### config.mk
export PLATFORM = ihp-sg13g2
export DESIGN_NAME = rs232_cmd_responder
export DESIGN_NICKNAME = d
export VERILOG_FILES = /design/src/rtl/rs232_cmd_responder.sv
export SDC_FILE = /design/constraint.sdc
export NUM_CORES = 1
export LEC_CHECK = 0
export ABC_AREA = 1
export BUFFER_PORTS_ARGS = -buffer_cell sg13g2_buf_2
export CAP_MARGIN = 20
export CORE_AREA = 35 35 125 128
export DETAILED_ROUTE_END_ITERATION = 10
export DIE_AREA = 0 0 160 163
export PLACE_DENSITY_LB_ADDON = 0.25
export SYNTH_ARGS = -nofsm -noshare
export SYNTH_HDL_FRONTEND = slang
export SYNTH_SLANG_ARGS = --single-unit
export TNS_END_PERCENT = 1
### constraint.sdc
create_clock -name CLK_50MHZ -period 1.5 [get_ports CLK_50MHZ]
set_input_delay 0.075 -clock CLK_50MHZ [delete_from_list [all_inputs] [get_ports CLK_50MHZ]]
set_output_delay 0.075 -clock CLK_50MHZ [all_outputs]
set_load 0.01 [all_outputs]
### src/rtl/rs232_cmd_responder.sv
// rs232_cmd_responder
// Device-side end of the 3-byte RS232 command protocol (cmd, address, data).
// Assembles frames from the UART receiver, issues one register-bus write or
// read per frame, and returns read data as a single byte through the UART
// transmitter. An inter-byte timeout discards partial frames.
//
// Build option: RS232_WRITE_ECHO_EN - when defined, write frames echo the
// written byte through the transmitter as an acknowledgement.
//
// Ports:
//   CLK_50MHZ  in   system clock, rising edge
//   RST        in   synchronous reset, active-high
//   RX_DATA    in   [7:0] received byte, qualified by RX_VALID
//   RX_VALID   in   one-cycle pulse per received byte
//   TX_DATA    out  [7:0] byte to transmit
//   TX_TRG     out  one-cycle transmit start pulse
//   TX_BUSY    in   transmitter busy, no TX_TRG is issued while high
//   REG_ADDR   out  [7:0] register address
//   REG_WDATA  out  [7:0] register write data
//   REG_WE     out  one-cycle write strobe
//   REG_RE     out  one-cycle read strobe
//   REG_RDATA  in   [7:0] read data, valid the cycle after REG_RE
//   FRAME_ERR  out  one-cycle pulse on timeout or dropped byte
//
// state     | meaning
// ----------+-----------------------------------------------------------
// IDLE      | waiting for the cmd byte
// WAIT_ADDR | cmd latched, waiting for the address byte (timeout armed)
// WAIT_DATA | address latched, waiting for the data byte (timeout armed)
// EXEC      | strobe cycle (REG_WE or REG_RE high)
// READ_CAP  | read data on the bus, captured into TX_DATA
// SEND      | waiting for the transmitter to be free, then TX_TRG

module rs232_cmd_responder #(
   parameter int TIMEOUT_CYCLES = 50000,
   parameter int TO_W           = 16
) (
   input  logic       CLK_50MHZ,
   input  logic       RST,
   input  logic [7:0] RX_DATA,
   input  logic       RX_VALID,
   output logic [7:0] TX_DATA,
   output logic       TX_TRG,
   input  logic       TX_BUSY,
   output logic [7:0] REG_ADDR,
   output logic [7:0] REG_WDATA,
   output logic       REG_WE,
   output logic       REG_RE,
   input  logic [7:0] REG_RDATA,
   output logic       FRAME_ERR
);

   typedef enum logic [2:0] {
      IDLE,
      WAIT_ADDR,
      WAIT_DATA,
      EXEC,
      READ_CAP,
      SEND
   } state_t;

   localparam logic [TO_W-1:0] TO_LAST = TO_W'(TIMEOUT_CYCLES - 1);

   state_t          state;
   logic            is_read;
   logic [TO_W-1:0] to_cnt;

   always_ff @(posedge CLK_50MHZ) begin
      if (RST) begin
         state     <= IDLE;
         is_read   <= 1'b0;
         to_cnt    <= '0;
         TX_DATA   <= 8'h00;
         TX_TRG    <= 1'b0;
         REG_ADDR  <= 8'h00;
         REG_WDATA <= 8'h00;
         REG_WE    <= 1'b0;
         REG_RE    <= 1'b0;
         FRAME_ERR <= 1'b0;
      end else begin
         // pulses and the timeout counter fall back to zero unless a
         // branch below says otherwise
         REG_WE    <= 1'b0;
         REG_RE    <= 1'b0;
         TX_TRG    <= 1'b0;
         FRAME_ERR <= 1'b0;
         to_cnt    <= '0;

         case (state)
            IDLE: begin
               if (RX_VALID) begin
                  is_read <= RX_DATA[0];
                  state   <= WAIT_ADDR;
               end
            end

            // a byte arriving on the timeout cycle is accepted
            WAIT_ADDR: begin
               if (RX_VALID) begin
                  REG_ADDR <= RX_DATA;
                  state    <= WAIT_DATA;
               end else if (to_cnt == TO_LAST) begin
                  FRAME_ERR <= 1'b1;
                  state     <= IDLE;
               end else begin
                  to_cnt <= to_cnt + 1'b1;
               end
            end

            // strobes are registered here so they are high during EXEC
            WAIT_DATA: begin
               if (RX_VALID) begin
                  REG_WDATA <= RX_DATA;
                  REG_WE    <= ~is_read;
                  REG_RE    <= is_read;
                  state     <= EXEC;
               end else if (to_cnt == TO_LAST) begin
                  FRAME_ERR <= 1'b1;
                  state     <= IDLE;
               end else begin
                  to_cnt <= to_cnt + 1'b1;
               end
            end

            EXEC: begin
               FRAME_ERR <= RX_VALID;
               if (is_read) begin
                  state <= READ_CAP;
               end else begin
`ifdef RS232_WRITE_ECHO_EN
                  TX_DATA <= REG_WDATA;
                  TX_TRG  <= ~TX_BUSY;
                  state   <= SEND;
`else
                  state   <= IDLE;
`endif
               end
            end

            // TX_TRG is decided on the same edge as the capture so the
            // trigger lands two clocks after REG_RE when the UART is free
            READ_CAP: begin
               FRAME_ERR <= RX_VALID;
               TX_DATA   <= REG_RDATA;
               TX_TRG    <= ~TX_BUSY;
               state     <= SEND;
            end

            // TX_TRG high means the trigger is being issued this cycle
            SEND: begin
               FRAME_ERR <= RX_VALID;
               if (TX_TRG) begin
                  state <= IDLE;
               end else if (!TX_BUSY) begin
                  TX_TRG <= 1'b1;
               end
            end

            default: state <= IDLE;
         endcase
      end
   end

endmodule

### ihp-sg13g2_excerpts/config.mk
# From ihp-sg13g2/config.mk (excerpt)
# A value set with ?= is a default, which the design's own settings replace.
export DONT_USE_CELLS += \
sg13g2_lgcp_1 \
sg13g2_sighold \
sg13g2_slgcp_1 \
sg13g2_dfrbp_2
export MIN_ROUTING_LAYER    ?= Metal2
export MAX_ROUTING_LAYER    ?= Metal5
### ihp-sg13g2_excerpts/tech.lef
# From ihp-sg13g2/lef/sg13g2_tech.lef (excerpt)
LAYER Metal1
  TYPE ROUTING ;
  DIRECTION HORIZONTAL ;
  PITCH 0.42 ;
  WIDTH 0.16 ;
END Metal1
LAYER Metal2
  TYPE ROUTING ;
  DIRECTION VERTICAL ;
  PITCH 0.48 ;
  WIDTH 0.20 ;
END Metal2
LAYER Metal3
  TYPE ROUTING ;
  DIRECTION HORIZONTAL ;
  PITCH 0.42 ;
  WIDTH 0.20 ;
END Metal3
LAYER Metal4
  TYPE ROUTING ;
  DIRECTION VERTICAL ;
  PITCH 0.48 ;
  WIDTH 0.20 ;
END Metal4
LAYER Metal5
  TYPE ROUTING ;
  DIRECTION HORIZONTAL ;
  PITCH 0.42 ;
  WIDTH 0.20 ;
END Metal5
# From ihp-sg13g2/lef/sg13g2_stdcell.lef (excerpt)
SITE CoreSite
  CLASS CORE ;
  SIZE 0.48 BY 3.78 ;
END CoreSite
### ihp-sg13g2_excerpts/setRC.tcl
# From ihp-sg13g2/setRC.tcl (excerpt)
# kohm/um and pF/um, for estimates until the routed wires are extracted.
set_layer_rc -layer Metal2 -resistance 2.53519E-03 -capacitance 1.69121E-04
set_layer_rc -layer Metal3 -resistance 1.54329E-03 -capacitance 1.82832E-04
set_layer_rc -layer Metal4 -resistance 6.31424E-04 -capacitance 1.66454E-04
set_layer_rc -layer Metal5 -resistance 6.84051E-04 -capacitance 8.57431E-05
set_wire_rc -signal -resistance 2.07259E-03 -capacitance 1.73072E-04
set_wire_rc -clock -resistance 2.48603E-03 -capacitance 1.44812E-04
### ihp-sg13g2_excerpts/cells.lib
/* An excerpt, not the whole library; the values are those that the flow read. Cells: for some kinds
   of gate, the type with the most total area after synthesis of the first run. It also covers part
   of the worst setup path after layout of the first run. Delay tables are given for some arcs of
   that path. Other cells, attributes and tables are omitted. */
/* ihp-sg13g2/lib/sg13g2_stdcell_typ_1p20V_25C.lib */
library (sg13g2_stdcell_typ_1p20V_25C) {
  delay_model : table_lookup;
  capacitive_load_unit (1,pf);
  leakage_power_unit : "1pW";
  time_unit : "1ns";
  voltage_unit : "1V";
  nom_temperature : 25;
  nom_voltage : 1.2;
  operating_conditions (sg13g2_stdcell_typ_1p20V_25C) {
    process : 1;
    temperature : 25;
    voltage : 1.2;
  }
  lu_table_template (TIMING_DELAY_7x7ds1) {
    variable_1 : input_net_transition;
    variable_2 : total_output_net_capacitance;
  }
  cell (sg13g2_a21oi_1) {
    area : 9.072;
    cell_leakage_power : 114.477;
    pin (Y) {
      direction : "output";
      function : "!((A1*A2)+B1)";
    }
    pin (A1) {
      direction : "input";
      capacitance : 0.00301392;
      rise_capacitance : 0.00298592;
      fall_capacitance : 0.00304192;
    }
    pin (A2) {
      direction : "input";
      capacitance : 0.00304949;
      rise_capacitance : 0.00309582;
      fall_capacitance : 0.00300316;
    }
    pin (B1) {
      direction : "input";
      capacitance : 0.00287829;
      rise_capacitance : 0.0029488;
      fall_capacitance : 0.00280779;
    }
  }
  cell (sg13g2_dfrbpq_1) {
    area : 48.9888;
    cell_leakage_power : 510.516;
    pin (Q) {
      direction : "output";
      function : "IQ";
      timing () {
        related_pin : "CLK";
        timing_sense : non_unate;
        timing_type : rising_edge;
        cell_rise (TIMING_DELAY_7x7ds1) {
          index_1 ("0.0186, 0.0966, 0.174, 0.3294, 0.6408, 1.263, 2.5074");
          index_2 ("0.001, 0.0234, 0.039, 0.0648, 0.108, 0.18, 0.3");
          values ( \
            "0.156312, 0.221556, 0.264872, 0.336742, 0.456284, 0.655461, 0.98727", \
            "0.193883, 0.259702, 0.303134, 0.374646, 0.494267, 0.693571, 1.02603", \
            "0.219552, 0.28525, 0.328671, 0.400172, 0.519756, 0.718981, 1.05283", \
            "0.258003, 0.323679, 0.367198, 0.438686, 0.558207, 0.75734, 1.0894", \
            "0.313349, 0.378983, 0.422406, 0.494019, 0.613563, 0.812697, 1.14462", \
            "0.389671, 0.455303, 0.498808, 0.570266, 0.689911, 0.889149, 1.22102", \
            "0.492522, 0.55849, 0.601935, 0.673454, 0.793027, 0.992345, 1.32417" \
          );
        }
      }
    }
    pin (CLK) {
      direction : "input";
      capacitance : 0.00276968;
      rise_capacitance : 0.00296935;
      fall_capacitance : 0.00253673;
    }
    pin (D) {
      direction : "input";
      capacitance : 0.00141962;
      rise_capacitance : 0.00140953;
      fall_capacitance : 0.00142972;
    }
    pin (RESET_B) {
      direction : "input";
      capacitance : 0.00508666;
      rise_capacitance : 0.00509659;
      fall_capacitance : 0.00507838;
    }
    ff (IQ,IQN) {
      clear : "RESET_B'";
      clocked_on : "CLK";
      next_state : "D";
    }
  }
  cell (sg13g2_inv_1) {
    area : 5.4432;
    cell_leakage_power : 63.0032;
    pin (Y) {
      direction : "output";
      function : "!(A)";
    }
    pin (A) {
      direction : "input";
      capacitance : 0.00286745;
      rise_capacitance : 0.0029192;
      fall_capacitance : 0.00281571;
    }
  }
  cell (sg13g2_nand4_1) {
    area : 10.8864;
    pin (Y) {
      direction : "output";
      function : "!(A*B*C*D)";
      timing () {
        related_pin : "A";
        timing_sense : negative_unate;
        timing_type : combinational;
        cell_fall (TIMING_DELAY_7x7ds1) {
          index_1 ("0.0186, 0.0966, 0.174, 0.3294, 0.6408, 1.263, 2.5074");
          index_2 ("0.001, 0.0234, 0.039, 0.0648, 0.108, 0.18, 0.3");
          values ( \
            "0.0571422, 0.23621, 0.358715, 0.560983, 0.899797, 1.46363, 2.40448", \
            "0.0832838, 0.269501, 0.392465, 0.595222, 0.934148, 1.49842, 2.43911", \
            "0.101703, 0.302745, 0.426483, 0.629321, 0.968394, 1.53301, 2.47339", \
            "0.128065, 0.362824, 0.492718, 0.69756, 1.03638, 1.60097, 2.54196", \
            "0.166688, 0.458366, 0.607765, 0.829731, 1.17673, 1.74079, 2.68016", \
            "0.222943, 0.598115, 0.783269, 1.04512, 1.43144, 2.02012, 2.9652", \
            "0.306275, 0.798252, 1.03454, 1.36326, 1.83016, 2.50546, 3.51282" \
          );
        }
      }
    }
    pin (A) {
      direction : "input";
      capacitance : 0.00287103;
      rise_capacitance : 0.00290247;
      fall_capacitance : 0.00283958;
    }
    pin (B) {
      direction : "input";
      capacitance : 0.00301034;
      rise_capacitance : 0.00310698;
      fall_capacitance : 0.00291369;
    }
    pin (C) {
      direction : "input";
      capacitance : 0.00302907;
      rise_capacitance : 0.00313842;
      fall_capacitance : 0.00291972;
    }
    pin (D) {
      direction : "input";
      capacitance : 0.00299934;
      rise_capacitance : 0.00312127;
      fall_capacitance : 0.00287742;
    }
  }
  cell (sg13g2_nor2_1) {
    area : 7.2576;
    cell_leakage_power : 82.9235;
    pin (Y) {
      direction : "output";
      function : "!(A+B)";
    }
    pin (A) {
      direction : "input";
      capacitance : 0.00304068;
      rise_capacitance : 0.00301218;
      fall_capacitance : 0.00306918;
    }
    pin (B) {
      direction : "input";
      capacitance : 0.00291906;
      rise_capacitance : 0.00299277;
      fall_capacitance : 0.00284534;
    }
  }
  cell (sg13g2_nor2b_2) {
    area : 12.7008;
    pin (Y) {
      direction : "output";
      function : "!(A+!B_N)";
      timing () {
        related_pin : "B_N";
        timing_sense : positive_unate;
        timing_type : combinational;
        cell_rise (TIMING_DELAY_7x7ds1) {
          index_1 ("0.0186, 0.0966, 0.174, 0.3294, 0.6408, 1.263, 2.5074");
          index_2 ("0.001, 0.0468, 0.078, 0.1296, 0.216, 0.36, 0.6");
          values ( \
            "0.0785573, 0.213982, 0.30378, 0.452294, 0.700361, 1.11411, 1.80351", \
            "0.116584, 0.252127, 0.34221, 0.490906, 0.739416, 1.15316, 1.84362", \
            "0.14183, 0.278166, 0.368214, 0.51686, 0.765546, 1.17908, 1.86885", \
            "0.178896, 0.316831, 0.406917, 0.555457, 0.803968, 1.21797, 1.90772", \
            "0.230183, 0.372619, 0.462722, 0.611102, 0.859727, 1.27363, 1.96328", \
            "0.299348, 0.451771, 0.541562, 0.690273, 0.938432, 1.35275, 2.04218", \
            "0.39223, 0.563752, 0.653312, 0.801278, 1.05065, 1.46385, 2.15312" \
          );
        }
      }
    }
    pin (A) {
      direction : "input";
      capacitance : 0.00567165;
      rise_capacitance : 0.00582798;
      fall_capacitance : 0.00551533;
    }
    pin (B_N) {
      direction : "input";
      capacitance : 0.00268047;
      rise_capacitance : 0.00272502;
      fall_capacitance : 0.00263592;
    }
  }
  cell (sg13g2_o21ai_1) {
    area : 9.072;
    cell_leakage_power : 126.64;
    pin (Y) {
      direction : "output";
      function : "!((A1+A2)*B1)";
    }
    pin (A1) {
      direction : "input";
      capacitance : 0.00337155;
      rise_capacitance : 0.00346418;
      fall_capacitance : 0.00327892;
    }
    pin (A2) {
      direction : "input";
      capacitance : 0.0033406;
      rise_capacitance : 0.00352754;
      fall_capacitance : 0.00315366;
    }
    pin (B1) {
      direction : "input";
      capacitance : 0.00320963;
      rise_capacitance : 0.00329962;
      fall_capacitance : 0.00311964;
    }
  }
}
### After elaboration in Yosys (flattened, before gate mapping)

Index checks and enable logic that the tools add are counted.

* logic and storage cells: 46
* bits in registers: 48

* equal/unequal tests: 8
* bitwise gates (word level): 5
* reductions and logical operators: 9
* add/sub/neg operators: 1
* muxes and demuxes: 13

Operators by type and width (number)
* two-way mux 3 bit: 6
* one-hot mux 3 bit (6 select lines): 1
* adder 16 x 1 -> 16 bit (second input constant): 1
* equality test 16 bit (second input constant): 1
* AND reduction 2 bit: 4
* equality test 3 x 2 -> 1 bit (second input constant): 2
* equality test 3 bit (second input constant): 2
* OR reduction 3 bit: 2
* NOT 1 bit: 5
* two-way mux 1 bit: 4
* inequality test 2 bit (second input constant): 2
* one-hot mux 1 bit (2 select lines): 2
* OR reduction 4 bit: 1
* equality test 3 x 1 -> 1 bit (second input constant): 1
* logical NOT 3 bit: 1
* OR reduction 2 bit: 1

### Longest topological paths before layout

Gate-level depths: netlist of the first run.

* depth after elaboration: 4
* depth in mapped cells: 9
* mapped depth without buffers: 9

### Least setup slack after synthesis of the first run

OpenSTA, ideal clock, no wires.

* path type: register to register
* start: reg to_cnt[0]
* end: reg to_cnt[15]
* library setup time: 119 ps
* clock period less this slack: 1254 ps
* setup slack: 246 ps
* data required time: 1381 ps
* data arrival time: 1134 ps
* buffers on the path: 0
* stages on the path, launching flop included: 10
* cells stage by stage: dfrbpq_1 > nand2_2 > nor3_2 > nand4_1 > nor3_2 > nand3_1 > nor3_2 > nand2_2 > nand2b_2 > nor2b_2

* longest elaborated chain between the ends: 2
* elaborated cells between the ends (all ways): 3
* classes of those cells: add/sub: 1; eq/ne: 1; reduce/logical: 1

RTL lines
* start: declaration: RTL line 66 `logic [TO_W-1:0] to_cnt;`
* start signal: assignment: RTL line 106 `to_cnt <= to_cnt + 1'b1;`
* start signal: assignment: RTL line 121 `to_cnt <= to_cnt + 1'b1;`
* parallel branches: the longest is 2 deep, another holds adder 16 x 1 -> 16 bit

Parallel ways; which one is timed is not known.
A chain may end at the register's enable or synchronous reset.

### Final worst setup path of the first run

Ends and elaborated chain as after synthesis.

### Cells and area after synthesis of the first run, for the excerpt's cell types

Cells by type
* dfrbpq_1: number 48, area of all instances 2351.5 um^2
* a21oi_1: number 28, area of all instances 254.0 um^2
* inv_1: number 45, area of all instances 244.9 um^2
* o21ai_1: number 27, area of all instances 244.9 um^2
* nor2_1: number 29, area of all instances 210.5 um^2
* nand4_1: number 3, area of all instances 32.7 um^2
* nor2b_2: number 1, area of all instances 12.7 um^2
* other types (13): number 62, area of all instances 566.1 um^2
* total: number 243, area of all instances 3917.3 um^2

### Cell delays on the worst setup path of the routed design of the first run

Loads are pin plus wire capacitance. Wire resistance can move a delay away from a plain table lookup.

* path type: register to register
* launch clock arrival: 0.2173 ns

Arcs
* dfrbpq_1: arc CLK -> Q, edges rise -> rise, wire delay to the input 0.0000 ns, slew at the input 0.0448 ns, load capacitance 0.0135 pF, cell delay 0.2054 ns
* nand2_2: arc A -> Y, edges rise -> fall, wire delay to the input 0.0001 ns, slew at the input 0.0634 ns, load capacitance 0.0136 pF, cell delay 0.0706 ns
* nor3_2: arc C -> Y, edges fall -> rise, wire delay to the input 0.0001 ns, slew at the input 0.0572 ns, load capacitance 0.0075 pF, cell delay 0.0877 ns
* nand4_1: arc A -> Y, edges rise -> fall, wire delay to the input 0.0001 ns, slew at the input 0.0863 ns, load capacitance 0.0129 pF, cell delay 0.1785 ns
* nor3_2: arc C -> Y, edges fall -> rise, wire delay to the input 0.0001 ns, slew at the input 0.1751 ns, load capacitance 0.0115 pF, cell delay 0.1367 ns
* nand3_1: arc A -> Y, edges rise -> fall, wire delay to the input 0.0001 ns, slew at the input 0.1242 ns, load capacitance 0.0135 pF, cell delay 0.1612 ns
* nor3_2: arc C -> Y, edges fall -> rise, wire delay to the input 0.0001 ns, slew at the input 0.1422 ns, load capacitance 0.0198 pF, cell delay 0.1695 ns
* nand2_2: arc A -> Y, edges rise -> fall, wire delay to the input 0.0001 ns, slew at the input 0.1657 ns, load capacitance 0.0086 pF, cell delay 0.0830 ns
* nand2b_2: arc B -> Y, edges fall -> rise, wire delay to the input 0.0000 ns, slew at the input 0.0603 ns, load capacitance 0.0044 pF, cell delay 0.0360 ns
* nor2b_2: arc B_N -> Y, edges rise -> rise, wire delay to the input 0.0000 ns, slew at the input 0.0290 ns, load capacitance 0.0032 pF, cell delay 0.0903 ns

* data arrival time: 1.4371 ns
* data required time: 1.5983 ns
* setup slack: 0.1612 ns

==> run summary, run 1 <==
The count of buffers from port buffering is 47. The run finished with clean final reports. Number of max-fanout violations in the final report: 0.

Category of the worst setup path launch point: a flop. On the worst path, the slowest cell contributes a delay of 0.21 ns. In the routed design, unresolved DRC markers number 0.

The wire length of the first global-routing pass is 10980 um. The run gives 0 as the max-slew violation count. For the number of global-route vias before repair, the log shows 1762.

The run gives 0.8970 as the worst max-slew margin expressed relative to the limit. Counting along the longest clock path gives a buffer depth of 2. The tools report the number of antenna violations at the first check in global routing as 0. Count of buffers added by post-CTS timing repair for setup: 0. Measured along the y axis, the die boundary spans 163 um. Data on the critical path is required at its endpoint by 1.60 ns. Detailed routing inserted a total of 1751 vias.

The post-synthesis sequential element count is 48, and the number of rows created at floorplan is 23. The area overhead of the layout relative to synthesis is 24.83%. The peak ir drop on the vdd network is 4629 uV, and the number of buffers inserted by hold repair at cts is 1. The netlist uses 20 different library cells. The signal on the critical path passes through nand2_2 -> nor3_2 -> nand4_1 -> nor3_2 -> nand3_1 -> nor3_2 -> nand2_2 -> nand2b_2 -> nor2b_2. Period utilization: 0.8925.

For the final routed database, the setup TNS stands at 0 ns. At the pin with the least slew margin, the transition time is 0.2583 ns. CTS placed an instance of buf_4 at the clock tree root. The minimum clock period came out at 1.339 ns. The total overflow left after global routing is 0. Once routing completed, OpenROAD measured the worst setup slack at 0.1612 ns. The die covers 26080 sq um. The clock latency on the worst-skew pair was 0.22 ns. The tree built by TritonCTS fans out to 48 sinks. Number of buffers created by CTS: 9. Clock transition at the register clock pins on the worst setup and hold paths after CTS: 0.04 ns.

Based on the critical path, the design can be clocked at up to 746.9 MHz. The final antenna diode count is 0. The category of the critical setup timing path was flop to flop. The tools report the maximum number of pins on one net before global-route repair as 9. The fraction of final layout cells sized beyond drive strength 1 was 0.1808. In this run the worst hold path is classified as input pin to flop.

The logs give 3917 sq um for the post-synth design cell area and 0.6003 for the fraction of the yosys area taken by sequential cells. The average instance area after synthesis was 16.12 sq um. The run gives 44 as the count of routing violations after the opening detailed-route iteration. The tools report the placeable core area as 7804 sq um. Once the clock tree was built, the resizer swapped 0 gates to a different size. Counting stages on the worst path, the most repeated cell is nor3_2.

The cell with the largest stage delay on the worst path is dfrbpq_1. The run gives 0.5349 as the routability congestion estimate from global placement. The library cells used most frequently in the layout, excluding fill and tap cells, are dfrbpq_1 (48), tiehi (48), buf_2 (47).

Of all nets on the critical path, the largest fanout is 4. The tool flagged a number of max-cap violations equal to 0. Setup violations remaining at the end of the flow were counted as 0. Setup repair after global routing left no endpoint under its margin.

The sequential cells in the finished layout cover a total of 2351 sq um. Tap insertion was completed with 0 tapcells. The first detailed-routing pass took 4 iterations.

The top flip-flop cell by instance count after synthesis was dfrbpq_1. The logs give 3 for the total number of H-tree levels and 6090 um for the detailed-placement wirelength estimate. TritonCTS built the clock tree.

Clock skew on the completed layout was measured at 0.003145 ns. Post-synthesis cell type with the largest combined area: dfrbpq_1. The mean number of vias per cell is 4.946. The routed design has 7201 um of wire. In this run the power density over the cells is 490.0 nW/um^2.

The run gives 0 as the final hold violation count. The total routing usage reported by global routing was 0.03720; the routed wirelength normalized by instance count was 20.34 um. Fill cells in the final layout number 423. Kind of end point of the critical path: a flop.

Once detail routing completed, the nets flagged for antenna violations numbered 0. The net count of the finished layout is 376. The floorplan step set the die width to 160 um.

The multi-input combinational cell area is 1263 sq um. The run gives 200.7 nW as the leakage power summed over all cells. Top cell type's share of synthesized area: 0.6003. Sorting the synthesized cells by area gives the leading types as dfrbpq_1 (60%), a21oi_1 (6.5%), inv_1 (6.3%). The post-placement worst setup slack was 0.1913 ns.

The run gives 0.5020 as the initial standard-cell utilization of the core. The synthesis warning total is 1. At the worst endpoint, the arrival time is 1.44 ns. The tools report the number of standard cells after synthesis as 243. 48 I/O pins were placed.
[critical path, delay by kind of cell, from the launching register on]
family,cells,cell delay (ns)
flip-flops,1,0.21
AND/OR/NAND/NOR,9,1.02
[synth_stat cells, drive strengths merged, types with 2 or more instances]
library cell / number
a21oi: 28
buf: 7
dfrbpq: 48
inv: 45
nand2: 14
nand3: 8
nand4: 3
nor2: 29
nor2b: 3
nor3: 24
nor4: 2
o21ai: 27
[cell families after synthesis]
group | after synthesis | share of synthesized area
other | 1 | 0.001853
AO/OA/AOI/OAI | 56 | 0.1301
flip-flops | 48 | 0.6003
AND/OR/NAND/NOR | 86 | 0.1922
buffers and inverters | 52 | 0.07550
[area by class of cell]
class,count,share of cell area
timing repair buffer,62,0.1128
tie,48,0.07124
multi-input combinational,142,0.2583
inverter,45,0.05009
clock buffer,9,0.02672
sequential,48,0.4809
[through the flow]
stage | util | area [sq um] | power [mW] | cells | hold slack (ns)
after floorplan | - | 4258 | 1.883 | 290 | 0.1357
after global placement | 0.6078 | 4743 | 1.943 | 344 | 0.2025
after detailed placement | 0.6078 | 4743 | 1.947 | 344 | 0.2071
after CTS | 0.6266 | 4890 | 2.416 | 354 | 0.009630
after global routing | 0.6266 | 4890 | 2.474 | 354 | 0.004223
final | 0.6266 | 4890 | 2.396 | 354 | 0.01851
[worst paths after layout]
kind                                   end  slack, ns  cells past startpoint    startpoint
worst max-delay path            to_cnt[15]       0.16                      9     to_cnt[0]
worst min-delay path            TX_DATA[3]       0.02                      3  REG_RDATA[3]
worst max register to register  to_cnt[15]       0.16                      9     to_cnt[0]
worst min register to register      REG_WE       0.26                      1       is_read
[layer usage]
| metal | track usage | wire length, um |
|---|---|---|
| Metal2 | 0.09200 | 3931 |
| Metal4 | 0 | 59 |
| Metal3 | 0.06022 | 3210 |
| Metal5 | 0 | 0 |
[report_power, final]
part	total, mW	internal, mW	switching [mW]
Combinational	0.139	0.0534	0.0856
Clock	0.470	0.220	0.249
Sequential	1.79	1.77	0.0127
Total	2.40	2.05	0.348
[state kept, by name (all words and copies together) (netlist names)]
name and cells:
REG_RE 1, TX_DATA 8, REG_WDATA 8, FRAME_ERR 1
state 3, to_cnt 16, is_read 1, REG_WE 1
REG_ADDR 8, TX_TRG 1
Note: power is estimated with default switching activity, not from simulation.
==> inputs of run 2 (changes only) <==
CORE_AREA = 35 35 130 133   (was 35 35 125 128)
DIE_AREA = 0 0 165 168   (was 0 0 160 163)
==> run 2 against run 1 <==
Clock-buffer cell count stayed put. Combinational power is 5% higher. Register-to-register slack hardly changed. Power is 0.52% higher. Critical endpoint unchanged. Largest power group unchanged.
==> run summary, run 2 (synthesis results as in run 1) <==
The routability congestion estimate from global placement is 0.5213. The number of design rule violations left after detail routing came out at 0. The register with the most flip-flops in the layout has 16 of them. Number of antenna violations at the first check in global routing: 0. For this design the ratio of total power to cell area is 486.8 nW/um^2. For this run, the number of standard cells in the final layout without fillers is 357. Entering global routing, the biggest net connects 9 pins.

The path class of the tightest hold or removal check is input pin to flop. The clock transition at the register clock pins on the worst setup and hold paths after CTS was 0.04 ns. The logs give 0.5537 for the end-of-flow core utilization and 0.002799 ns for the worst setup skew after layout.

The period utilization came out at 0.8975. The run gives 0 ns as the sum of negative setup slack. The count of placed standard cells including taps is 343, and the area overhead of the layout relative to synthesis is 26.31%. The placeable core area was 8936 sq um.

CTS saw 48 sinks. In this run the vertical extent of the chip is 168 um. In this run the clock root is driven by a buf_4.

Wires add up to 7512 um. The fraction of final layout cells sized beyond drive strength 1 is 0.1793, and the sequential group share of total power is 0.742. The pin slew with the least headroom to its limit was 0.2483 ns; the signal arrival time at the worst endpoint was 1.45 ns. Counting I/O delays and the setup requirement, the final critical path takes 1.346 ns. The number of buffers created by CTS was 9; the count of buffers from port buffering was 47. After detailed routing, the average wire length per cell comes to 21.04 um.

The run gives 0.9010 as the worst max-slew margin expressed relative to the limit. The logs give 0 for the max-slew violation count and 4814 uV for the peak ir drop on the vdd network. STA classifies the critical path startpoint as a flop. The net switching power was 0.3549 mW. The flow inserted 0 tap cells. Measured along the x axis, the die boundary spans 165 um. The HPWL after detailed placement is 6249 um. The routed layout has 1796 vias. The count of endpoints failing setup in the final report is 0, and the count of routing violations after the opening detailed-route iteration is 58. The run gives 379 as the number of nets in the layout. Pin placement for this block handled 48 I/O pins. The library cells used most frequently in the layout, excluding fill and tap cells, are dfrbpq_1 (48), tiehi (48), buf_2 (47). The required time at the endpoint of the critical path is 1.61 ns.

The design draws 2.408 mW. The run gives 0.03797 as the total routing usage reported by global routing. The tools report the number of max-fanout violations in the final report as 0.

The category of the critical setup timing path is flop to flop. For the power share of the combinational group, the log shows 0.061. The wire length of the first global-routing pass came out at 11590 um. The net switching fraction of the power is 0.1474, and the post-detailed-route count of antenna-violating nets is 0. The die area was 27720 sq um. Clock latency on the worst-skew pair, taken at its later pin, is 0.22 ns. The reported max-cap violation count is 0, and the number of iterations in the first detailed-routing pass is 4. Setup repair after global routing left no endpoint under its margin. Counting flops per register, the top entry is to_cnt. Kind of end point of the critical path: a flop. TritonCTS built the clock tree.

Using the TritonRoute via totals, the vias-per-cell ratio works out to 5.031. The initial standard-cell utilization of the core was 0.4384; the total number of H-tree levels was 3. For the number of global-route vias before repair, the log shows 1831. The flow ran to the end, and the final reports show no timing, DRC or antenna violations. The count of buffers added by post-CTS timing repair for setup came out at 0.

Based on the critical path, the design can be clocked at up to 742.8 MHz. The portion of total power attributed to the clock network was 0.197; the internal power contribution was 2.053 mW. The tools report the slack of the worst reg-to-reg path as 0.15 ns.

The deepest clock path buffer count is 2, and the final hold violation count is 0. For this run the aggregate overflow at the end of global routing stands at 0. The maximum fanout count along the critical path came out at 4. 0 antenna diodes ended up in the layout. The initialized floorplan defines 25 standard-cell rows.

For the leakage power summed over all cells, the log shows 267.1 nW.
## run 2: cell types whose count changed in the layout (fill, tap and decap cells not counted), sizes merged
cell,previous run,this run
buf,70,69
dlygate4sd3,1,5
## run 2: cell type report
class	instances	area (sq um)
Timing Repair Buffer	65	609.6
Inverter	45	244.9
Tie cell	48	348.4
Fill cell	503	3988
Sequential cell	48	2351
Multi-Input combinational cell	142	1263
Clock buffer	9	130.6
## run 2: metrics by stage
step	hold WS, ns	setup WS [ns]	area, sq um
floorplan	0.1357	0.2463	4258
global placement	0.2006	0.2314	4736
detailed placement	0.2078	0.1706	4736
CTS	0.0002803	0.1541	4883
global route	0.004817	0.003559	4948
finish	0.01392	0.1537	4948
## run 2: critical path: stages, from the launching register on
cell and delay [ns]:
dfrbpq_1 0.21, nand2_2 0.07, nor3_2 0.08, nand4_1 0.18, nor3_2 0.14, nand3_1 0.16
nor3_2 0.18, nand2_2 0.09, nand2b_2 0.04, nor2b_2 0.09
## run 2: power by group through the flow
| stage | logic (mW) | clock network (mW) | registers (mW) |
|---|---|---|---|
| 6_report | 0.146 | 0.475 | 1.79 |
| 5_1_grt | 0.166 | 0.539 | 1.79 |
| 4_1_cts | 0.140 | 0.494 | 1.79 |
| 3_5_place_dp | 0.137 | 0 | 1.81 |
| 3_3_place_gp | 0.136 | 0 | 1.81 |
| 2_1_floorplan | 0.0698 | 0 | 1.81 |
## run 2: repair_timing
item	CTS	global route
hold buffers	1	4
endpoints found under the hold margin	1	4
resized for setup	0	0
## run 2: final timing paths
| check | to | startpoint | depth (start not counted) |
|---|---|---|---|
| min | TX_DATA[0] | REG_RDATA[0] | 3 |
| min reg2reg | REG_WE | is_read | 1 |
| max reg2reg | to_cnt[15] | to_cnt[0] | 9 |
| max | to_cnt[15] | to_cnt[0] | 9 |
## run 2: layer usage
metal,share of wire,global-route usage,routed length [um]
Metal2,0.54,0.09490,4035
Metal3,0.46,0.06012,3431
Metal4,0.0060,0,45
Metal5,0,0,0
==> inputs of run 3 (changes only) <==
CORE_AREA = 25 25 120 123   (was 35 35 130 133)
DIE_AREA = 0 0 145 148   (was 0 0 165 168)
HOLD_SLACK_MARGIN = 0.15   (was not set)
==> run 3 against run 2 <==
Power up 1.3%. First-iteration DRC count up 88%. Worst hold slack better by 0.24 ns. Design area up 5.0%. Via count up 1.8%. Register-to-register slack about the same. Global-route usage up 1.0 points. Die area down 23%. Core utilization up 2.7 points. Clock skew up 0.0022 ns. Highest routed layer unchanged.
==> run summary, run 3 (synthesis results as in run 1) <==
The tools report the portion of total power attributed to the clock network as 0.199. Data on the critical path is required at its endpoint by 1.61 ns. The maximum fanout count along the critical path works out to 4. The tools report the net switching power as 0.3660 mW.

The chip height was 148 um; the total power consumption of the routed design was 2.439 mW. The fraction of final layout cells sized beyond drive strength 1 was 0.1774; the total number of H-tree levels was 3. 0 antenna diodes ended up in the layout. STA classifies the critical path endpoint as a flop. After detailed routing, the average wire length per cell comes to 19.44 um.

Counting every sink on the clock net gives 48. In the layout the commonest cells are buf_2 (49), dfrbpq_1 (48), tiehi (48). For the count of placed standard cells including taps, the log shows 343. Using the TritonRoute via totals, the vias-per-cell ratio works out to 4.914. Once layout is done, the placed cells without fillers occupy 5193 sq um. In this run the deepest clock path goes through 2 buffers. The leading cell type in the layout, fill and taps excluded was buf_2. The run finished with clean final reports. The run gives 93 um as the Metal4 wire length. The tools report the clock root buffer as buf_4. Tap cell count: 0. At the pin with the least slew margin, the transition time is 0.2284 ns. The tools report the final hold violation count as 0.

Excluding fillers, the count of instances in the completed layout stands at 372. X dimension of the die: 145 um. The worst-case reg-to-reg path depth was 9; the internal power contribution was 2.072 mW. The logs give 0.068 for the power share of the combinational group and 8936 sq um for the placeable core area. In the final routing, the length of wire on Metal2 measures 3922 um. Setup repair after global routing left no endpoint under its margin. The peak ir drop on the vdd network came out at 3765 uV. The period utilization is 0.8965, and the remaining global-route overflow is 0.

Worst max-slew margin expressed relative to the limit: 0.9089. The clock transition at the register clock pins on the worst setup and hold paths after CTS is 0.05 ns. At the worst endpoint, the arrival time is 1.46 ns.

Detailed-placement wirelength estimate: 5494 um. Setup violations remaining at the end of the flow were counted as 0. The min-delay analysis places its worst path in the category flop to flop.

For the final routed database, the setup TNS stands at 0 ns. Worst setup skew after layout: 0.005033 ns. The worst setup path is of the flop to flop kind.

The end-of-flow core utilization came out at 0.5811. The die covers 21460 sq um. The cell with the largest stage delay on the worst path was dfrbpq_1. Prior to clock tree synthesis, the placed netlist has a worst setup slack of 0.1593 ns.

On the worst path, the slowest cell contributes a delay of 0.21 ns. Max-slew violation count: 0. Summed over all layers, the routed wires come to 7233 um. Routability-driven placement finished with a final weighted congestion of 0.5102. The initial standard-cell utilization of the core was 0.4384; the number of global-route vias before repair was 1945.

The net switching fraction of the power came out at 0.1501. For the finished layout, the period the worst path requires is 1.345 ns. In this run the power density over the cells is 469.6 nW/um^2. After the first detailed-routing iteration, the DRC count stood at 109. The placed cell area is 4732 sq um, and the sequential group share of total power is 0.733. The flip-flop count of the largest register, all copies and words added works out to 16. The number of antenna violations at the first check in global routing was 0. The detailed-routed wire length on Metal3 is 3217 um. The number of max-fanout violations in the final report came out at 0. The number of stages on the worst hold path was 1. The first global-routing pass estimated 11700 um of wire. For the total number of vias, the log shows 1828. For the worst-skew pair, the clock arrives at the later sink with an insertion delay of 0.23 ns. Entering global routing, the biggest net connects 9 pins.

At the end of the flow, the number of nets in the layout was 394. The area overhead of the layout relative to synthesis came out at 32.56%. The most numerous cell type found on the critical path is nor3_2.

Setup slack closes at 0.1553 ns. The total routing usage reported by global routing was 0.04842; the worst hold slack after final layout was 0.2548 ns. The register with the most flip-flops in the final layout is to_cnt. The number of design rule violations left after detail routing came out at 0.

Traced cell by cell, the critical path runs through nand2_2 -> nor3_2 -> nand4_1 -> nor3_2 -> nand3_1 -> nor3_2 -> nand2_2 -> nand2b_2 -> nor2b_2. The reported max-cap violation count is 0, and the count of buffers from port buffering is 47. Post-detailed-route count of antenna-violating nets: 0.

The first TritonRoute pass finished after 4 iterations. The tools report the category of the worst setup path launch point as a flop. The logs give 743.7 MHz for the top achievable clock speed and 259.2 nW for the leakage power summed over all cells.

The number of buffers created by CTS was 9. In this run the count of I/O pins placed on the die edge is 48. The number of rows created at floorplan came out at 25. TritonCTS built the clock tree.
==> run 3: changes by cell type in the layout (fill, tap and decap cells not counted) <==
cell,previous run,this run
nor2_2,0,1
dlygate4sd3_1,5,20
buf_4,10,9
buf_1,12,11
buf_2,47,49
nor2_1,29,28
==> run 3: path summary, 6_finish.rpt <==
kind / slack [ns] / to / from
setup reg to reg: 0.16 / to_cnt[15] / to_cnt[0]
hold / removal: 0.25 / REG_WE / is_read
setup / recovery: 0.16 / to_cnt[15] / to_cnt[0]
hold reg to reg: 0.25 / REG_WE / is_read
==> run 3: critical path, delay by kind of cell (launching register included) <==
family / cells / cell delay, ns
flip-flops: 1 / 0.21
AND/OR/NAND/NOR: 9 / 1.01
==> run 3: repair_timing <==
action,4_1_cts,5_1_grt
setup buffers,0,0
gates resized for setup,0,1
hold buffers,20,0
endpoints found under the hold margin,34,0
endpoints found under the setup margin,0,1
==> run 3: per-layer routing <==
layer	vias to the layer above	global-route usage	part of all wire
Metal1	1037	-	-
Metal2	768	0.1260	0.54
Metal5	-	0	0
Metal4	0	0	0.013
Metal3	23	0.07422	0.44
==> run 3: layout make-up <==
type,instances,area (sq um)
Fill cell,493,3743
Sequential cell,48,2351
Multi-Input combinational cell,142,1266
Timing Repair Buffer,80,851.0
Tie cell,48,348.4
Inverter,45,244.9
Clock buffer,9,130.6
==> run 3: power groups by stage <==
stage	Combinational [mW]	Clock, mW	Sequential [mW]
floorplan	0.0698	0	1.81
CTS	0.166	0.507	1.79
global route	0.190	0.554	1.79
finish	0.167	0.485	1.79
detailed placement	0.135	0	1.81
global placement	0.134	0	1.81
